**config.mk**
```make
export PLATFORM = ihp-sg13g2
export DESIGN_NAME = spectol_writer
export DESIGN_NICKNAME = d
export VERILOG_FILES = /design/src/rtl/spectol_writer.sv
export SDC_FILE = /design/constraint.sdc
export NUM_CORES = 1
export LEC_CHECK = 0
export BUFFER_PORTS_ARGS = -buffer_cell sg13g2_buf_4
export CORE_MARGIN = 20
export CORE_UTILIZATION = 54
export DETAILED_ROUTE_END_ITERATION = 6
export PLACE_DENSITY = 0.8
export SYNTH_ARGS = -nofsm -noshare
export SYNTH_HDL_FRONTEND = slang
export SYNTH_SLANG_ARGS = --single-unit
```
**constraint.sdc**
```tcl
create_clock -name Clock -period 1.44 [get_ports Clock]
set_input_delay 0.144 -clock Clock [delete_from_list [all_inputs] [get_ports Clock]]
set_output_delay 0.144 -clock Clock [all_outputs]
set_load 0.005 [all_outputs]
```
**src/rtl/spectol_writer.sv**
```systemverilog
// Start_SW/Busy_SW responder that writes one spectrum bin per request into the display RAM.
// Optional decaying peak-hold merge with the stored bin is enabled by defining PEAK_HOLD_EN.
module spectol_writer #(
  parameter int bw_spec  = 8,
  parameter int bw_bin   = 7,
  parameter int NUM_BINS = 128,
  parameter int DECAY    = 1
) (
  input  logic               Clock,
  input  logic               Reset,
  input  logic               obstart,
  input  logic               Start_SW,
  input  logic               Copy,
  input  logic [bw_spec-1:0] SpecIn,
  output logic               Busy_SW,
  output logic               WrEn,
  output logic [bw_bin-1:0]  WrAddr,
  output logic [bw_spec-1:0] WrData,
  output logic [bw_bin-1:0]  RdAddr,
  input  logic [bw_spec-1:0] RdData,
  output logic               FrameDone
);

  localparam logic [bw_bin-1:0]  LAST_BIN = bw_bin'(NUM_BINS - 1);
  localparam logic [bw_spec:0]   DECAY_W  = (bw_spec + 1)'(DECAY);

  typedef enum logic [2:0] {IDLE, LOAD, READ, MERGE, WRITE, DONE} state_t;

  state_t             state;
  logic [bw_bin-1:0]  bin_cnt;
  logic [bw_bin-1:0]  r_addr;
  logic [bw_spec-1:0] r_val;
  logic [bw_spec-1:0] r_last;
  // Set when obstart lands while an operation is in flight, so its DONE must not advance.
  logic               restart;

`ifdef PEAK_HOLD_EN
  logic [bw_spec:0]   rd_ext;
  logic [bw_spec-1:0] decayed;
  logic [bw_spec-1:0] merged;

  always_comb begin
    rd_ext  = {1'b0, RdData};
    decayed = '0;
    if (rd_ext >= DECAY_W)
      decayed = bw_spec'(rd_ext - DECAY_W);
    merged  = (decayed > r_val) ? decayed : r_val;
  end
`else
  logic rd_unused;
  assign rd_unused = ^{RdData, DECAY_W};
  assign RdAddr    = '0;
`endif

  always_ff @(posedge Clock or posedge Reset) begin
    if (Reset) begin
      state     <= IDLE;
      bin_cnt   <= '0;
      r_addr    <= '0;
      r_val     <= '0;
      r_last    <= '0;
      restart   <= 1'b0;
      Busy_SW   <= 1'b0;
      WrEn      <= 1'b0;
      WrAddr    <= '0;
      WrData    <= '0;
      FrameDone <= 1'b0;
`ifdef PEAK_HOLD_EN
      RdAddr    <= '0;
`endif
    end else begin
      FrameDone <= 1'b0;
      if (obstart) begin
        bin_cnt <= '0;
        r_last  <= '0;
        if (state != IDLE)
          restart <= 1'b1;
      end

      case (state)
        IDLE: begin
          if (Start_SW) begin
            // A coincident obstart clears the counter and last value before they are used.
            r_val   <= Copy ? (obstart ? '0 : r_last) : SpecIn;
            r_addr  <= obstart ? '0 : bin_cnt;
            Busy_SW <= 1'b1;
            state   <= LOAD;
          end
        end
        LOAD: begin
`ifdef PEAK_HOLD_EN
          RdAddr <= r_addr;
          state  <= READ;
`else
          WrEn   <= 1'b1;
          WrAddr <= r_addr;
          WrData <= r_val;
          state  <= WRITE;
`endif
        end
`ifdef PEAK_HOLD_EN
        READ: state <= MERGE;
        MERGE: begin
          r_val  <= merged;
          WrEn   <= 1'b1;
          WrAddr <= r_addr;
          WrData <= merged;
          state  <= WRITE;
        end
`endif
        WRITE: begin
          WrEn  <= 1'b0;
          state <= DONE;
        end
        DONE: begin
          Busy_SW <= 1'b0;
          restart <= 1'b0;
          state   <= IDLE;
          if (!obstart && !restart) begin
            r_last <= r_val;
            if (bin_cnt == LAST_BIN) begin
              bin_cnt   <= '0;
              FrameDone <= 1'b1;
            end else begin
              bin_cnt <= bin_cnt + 1'b1;
            end
          end
        end
        default: state <= IDLE;
      endcase
    end
  end

endmodule
```
==> results_dict.tcl, run 1 <==
set metrics [dict create \
    drv_cap 0 \
    synth_comb_area_leader "simple AND/OR/NAND/NOR gates" \
    ir_drop_v 0.00864 \
    rsz0062_at_grt "no" \
    synth.distinct_cells 23 \
    synthCells 211 \
    rows 22 \
    endpoint "bin_cnt[6]" \
    r2r-end "bin_cnt[6]" \
    finalWirelength_um 5810 \
    setup_viol 0 \
    syn_to_final_growth_pct 15.8 \
    drtAntennaViolNets 0 \
    worstSetupPathType "reg -> reg" \
    pin_count 46 \
    fin_crit_sh_pct 75.0 \
    multi_input_area_sq_mm 0.00129 \
    wl_metal2_um 3010 \
    p_per_area_mw_per_mm2 792 \
    fin_util_pct 65.4 \
    clock_path_buffers 2 \
    timing.final.ws_setup_ps 360 \
    fin_cells 263 \
    synth_top_area_share_pct 61.6 \
    hpwl_um 4670 \
    die_area_sq_mm 0.0160 \
    grtUsageTotal_pct 5.43 \
    drv_fanout 0 \
    viasPerCell 5.63 \
    critical_path.max_fanout 8 \
    fin_tns_setup_ps 0 \
    fp.dieW_um 127 \
    core_region_area_sq_mm 0.00719 \
    skew_ps 5.90 \
    cp-start-kind "flop" \
    gr-total-overflow 0 \
    rrSetupSlack_ps 360 \
    antenna_found_initial 0 \
    finalCriticalPeriod_ps 1080 \
    dr.pass1.iters 4 \
    die_h_um 127 \
    dp_slack_ps 379 \
    crit_path_start "state[2]" \
    relSlewSlack_pct 86.7 \
    postLayoutCellArea_sq_mm 0.00470 \
    muxShareOfSynthArea_pct 7.16 \
    placed_area_sq_mm 0.00454 \
    yosysWarnings 1 \
    diodes 0 \
    hold_buffers 0 \
    seq_area_sq_mm 0.00250 \
    port_buffers 30 \
    worst_pin_slew_ps 333 \
    reg2reg_depth 4 \
    fillCellCount 339 \
    syn_area_sq_mm 0.00405 \
    synth_area_leaders "dfrbpq_1 (62%), mux2_1 (7.2%), nand2_1 (6.3%), a21oi_1 (3.4%), nor3_1 (2.7%)" \
    synth_compound_area_share_pct 7.52 \
    cp-end-kind "flop" \
    post_cts_resized 0 \
    clk-insertion-delay-late_ps 230 \
    synth-xor-area-share_pct 2.51 \
    nNetsFinal 281 \
    power_mw 3.72 \
    route.vias.total 1482 \
    cts_buffers 9 \
    cp.arrival_ps 1190 \
    post-route-drc-count 0 \
    final-hold-violation-count 0 \
    cts_tree "done" \
    cts_setup_buffers 0 \
    worstReg2RegStart "state[2]" \
    grt_max_degree 9 \
    p_leak_nw 186 \
    dr_wl_metal3_um 2760 \
    clkTransAtPathRegs_ps 50 \
    drive_above_1_share_pct 17.5 \
    grt_pass1_vias 1529 \
    maxSlewViolCount 0 \
    grt_pass1_wl_um 9580 \
    tap_cells 0 \
    synth_top_area_cell "dfrbpq_1" \
    syn_avg_cell_area_sq_um 19.2 \
    synth-simple-area-share_pct 14.6 \
    initialDrtViolationCount 52 \
    initial_core_util_pct 56.4 \
    whs_ps 61.0 \
    gp_congestion 0.495 \
    ys_seq_elements 51 \
    status "finished, final reports clean" \
    hp-class "in -> reg" \
    route.metal4.wl_um 38 \
    cts-root-buf "buf_4" \
    synth_seq_area_share_pct 61.6 \
    clock_sinks 51 \
    place_inst 249 \
    htreeDepth 3 \
    fmax_mhz 926 \
    required_ps 1550 \
    wire_per_inst_um 22.1 \
]
[worst min path at each step]
stage / from / to / slack [ps] / depth (start not counted)
6_report: obstart / r_last[6] / 60 / 2
5_1_grt: obstart / r_last[6] / 50 / 2
4_1_cts: obstart / r_last[6] / 60 / 2
3_5_place_dp: r_addr[4] / r_addr[4] / 280 / 2
3_3_place_gp: r_addr[4] / r_addr[4] / 270 / 2
2_1_floorplan: Start_SW / state[0] / 250 / 2
[per-layer routing]
layer / vias up / part of all wire [%] / global-route usage, %
Metal1: 818 / - / -
Metal5: - / 0 / 0
Metal3: 14 / 47 / 8.48
Metal2: 650 / 52 / 13.9
Metal4: 0 / 0.65 / 0
[worst max-delay path, cell delays in order (launching register included)]
cell and delay [ps]:
dfrbpq_1 260, nand3b_1 330, nor4_2 190, xnor2_1 130, nor2_1 50
[synth_stat cells]
master    number
buf_1         12
a21o_1         3
o21ai_1       12
nor2_1        14
a22oi_1        2
and3_1         1
mux2_1        16
buf_8          2
a21oi_1       15
dfrbpq_1      51
nand3b_1       1
buf_2          2
nand3_1        1
nand2_1       35
buf_4          2
inv_1         14
nor2_2         1
tielo          1
nor3_2         1
nor3_1        12
xnor2_1        7
nor4_2         1
nand2b_1       5
[cell usage in the layout, fill, tap and decap left out, types with 2 or more instances in the layout]
cell / instances
dfrbpq_1: 51
buf_4: 40
nand2_1: 35
inv_1: 19
mux2_1: 16
buf_1: 16
a21oi_1: 15
nor2_1: 14
o21ai_1: 12
nor3_1: 12
xnor2_1: 7
tielo: 7
nand2b_1: 5
a21o_1: 3
a22oi_1: 2
buf_8: 2
[cells by family after synthesis]
kind of cell / Yosys count
flops: 51
other cells: 1
compound gates: 32
mux: 16
xor+xnor: 7
simple gates: 72
buf+inv: 32
[cell type report]
type                            count  area share [%]
Sequential cell                    51            53.2
Multi-Input combinational cell    127            27.5
Timing Repair Buffer               50            13.3
Clock buffer                        9            2.78
Inverter                           14            1.62
Tie cell                            7            1.08
Clock inverter                      5           0.580
[registers in the layout (all words and copies together), names as in the netlist]
signal     flops
Busy_SW        1
WrAddr         7
state          2
WrEn           1
r_addr         7
r_last         8
restart        1
WrData         8
r_val          8
FrameDone      1
bin_cnt        7
[power by group]
part           internal (mW)  total (mW)  switching [mW]
Sequential              2.36        2.51           0.150
Combinational          0.389       0.678           0.289
Clock                  0.241       0.526           0.286
No activity file was read; power rests on OpenSTA's default activity.
==> run 2, diff against run 1 <==
- CORE_UTILIZATION: 54 -> 49
- PLACE_DENSITY: 0.8 -> 0.77
- clock period: 1.44 -> 0.9 ns (I/O delays scaled with it)
==> run 2 against run 1 <==
Sequential cell count is the same. Non-clock buffer count rose by 9. Wire length up 1.6%. Critical path type is now in -> reg. Largest cell class unchanged. Largest power group unchanged.
==> results_dict.tcl, run 2 (synthesis results as in run 1) <==
set metrics [dict create \
    status "finished, final reports clean" \
    path_cells "dlygate4sd3_1 -> buf_4 -> buf_1 -> nor3_1 -> a21oi_1 -> o21ai_1" \
    placed_area_sq_mm 0.00461 \
    p_per_area_mw_per_mm2 1260 \
    fin_crit_sh_pct 96.0 \
    relSlewSlack_pct 91.8 \
    route.vias.total 1460 \
    required_ps 1010 \
    cts_buffers 9 \
    hold_depth 3 \
    grt_pass1_vias 1595 \
    postLayoutCellArea_sq_mm 0.00481 \
    finalWirelength_um 5900 \
    drive_above_1_share_pct 21.3 \
    gr-total-overflow 0 \
    route.metal4.wl_um 86 \
    fin_util_pct 61.0 \
    grtUsageTotal_pct 5.14 \
    min_to "state[0]" \
    grt_max_degree 9 \
    clk-insertion-delay-late_ps 240 \
    dp_slack_ps -1.31 \
    crit_family "buffers and inverters" \
    fin_tns_setup_ps 0 \
    most-common-layout-cells "dfrbpq_1 (49), buf_4 (43), nand2_1 (35), inv_1 (18), mux2_1 (16)" \
    worstReg2RegStart "state[0]" \
    timing.final.ws_setup_ps 36.3 \
    drv_cap 0 \
    critical_path.max_fanout 7 \
    largestRegisters "WrData x8, r_last x8, r_val x8" \
    worst_pin_slew_ps 206 \
    crit_path_start "obstart" \
    max_stage_delay_ps 360 \
    cp.arrival_ps 970 \
    grt_pass1_wl_um 9710 \
    dr.pass1.iters 4 \
    initial_core_util_pct 51.4 \
    rows 23 \
    cp_num_buf_inv 3 \
    syn_to_final_growth_pct 18.6 \
    cts_tree "done" \
    port_buffers 30 \
    reg2reg_depth 4 \
    drv_fanout 0 \
    cp-end-kind "flop" \
    dr_wl_metal3_um 2620 \
    pin_count 46 \
    setup_viol 0 \
    antenna_found_initial 0 \
    hp-class "in -> reg" \
    finalCriticalPeriod_ps 864 \
    htreeDepth 3 \
    core_region_area_sq_mm 0.00789 \
    final-hold-violation-count 0 \
    whs_ps 34.4 \
    power_mw 6.04 \
    rsz0062_at_grt "no" \
    crit_cells 6 \
    ir_drop_v 0.00618 \
    place_inst 256 \
    cts-root-buf "buf_4" \
    hpwl_um 4590 \
    cp-start-kind "primary input" \
    drtAntennaViolNets 0 \
    tap_cells 0 \
    post-route-drc-count 0 \
    fmax_mhz 1160 \
    nNetsFinal 290 \
    viasPerCell 5.37 \
    crit_path_top_delay_cell "dlygate4sd3_1" \
    gp_congestion 0.493 \
    fin_cells 272 \
    final_common_cell "dfrbpq_1" \
    wl_metal2_um 3190 \
    clock_path_buffers 2 \
    die_h_um 131 \
    wire_per_inst_um 21.7 \
    die_area_sq_mm 0.0171 \
    clkTransAtPathRegs_ps 50 \
    rrSetupSlack_ps 70 \
    r2r-end "WrData[7]" \
    maxSlewViolCount 0 \
    skew_ps 7.96 \
    fp.dieW_um 131 \
    diodes 0 \
    worstSetupPathType "in -> reg" \
    clock_sinks 51 \
    hp-start "Start_SW" \
    p_leak_nw 224 \
    initialDrtViolationCount 64 \
]
-- run 2: changes by cell type in the layout (fill, tap and decap cells not counted), sizes merged --
cell	previous run	this run
dlygate4sd3	0	1
buf	59	67
-- run 2: final cells by class --
type | count | area [sq um]
Inverter | 14 | 78.0
Fill cell | 386 | 3080
Sequential cell | 51 | 2500
Multi-Input combinational cell | 127 | 1290
Tie cell | 7 | 50.8
Clock buffer | 9 | 131
Timing Repair Buffer | 59 | 729
Clock inverter | 5 | 27.2
-- run 2: worst min-delay path: cells and delay by family --
family / cells / cell delay [ps]
buf+inv: 1 / 60
simple gates: 2 / 80
-- run 2: how the worst max path moves through the flow --
stage,end,slack [ps]
finish,r_val[0],40
global route,r_last[0],4
CTS,r_val[2],0.6
detailed placement,r_last[0],-1
global placement,r_last[2],30
floorplan,bin_cnt[3],80
-- run 2: routing by layer --
layer	global-route usage [%]	share of wire, %	vias up
Metal2	13.4	54	606
Metal5	0	0	-
Metal3	7.88	44	19
Metal4	0	1.5	0
Metal1	-	-	835
-- run 2: where the power goes --
group / internal (mW) / total [mW] / switching, mW
Combinational: 0.683 / 1.16 / 0.474
Clock: 0.385 / 0.854 / 0.469
Sequential: 3.79 / 4.03 / 0.239
-- run 2: timing repair --
| item | CTS | global route |
|---|---|---|
| endpoints found under the hold margin | 1 | 0 |
| resized for setup | 1 | 4 |
| setup buffers | 0 | 1 |
| cloned | 0 | 0 |
| hold buffers | 1 | 0 |
| setup endpoints to repair | 6 | 32 |
| pin swaps | 0 | 2 |
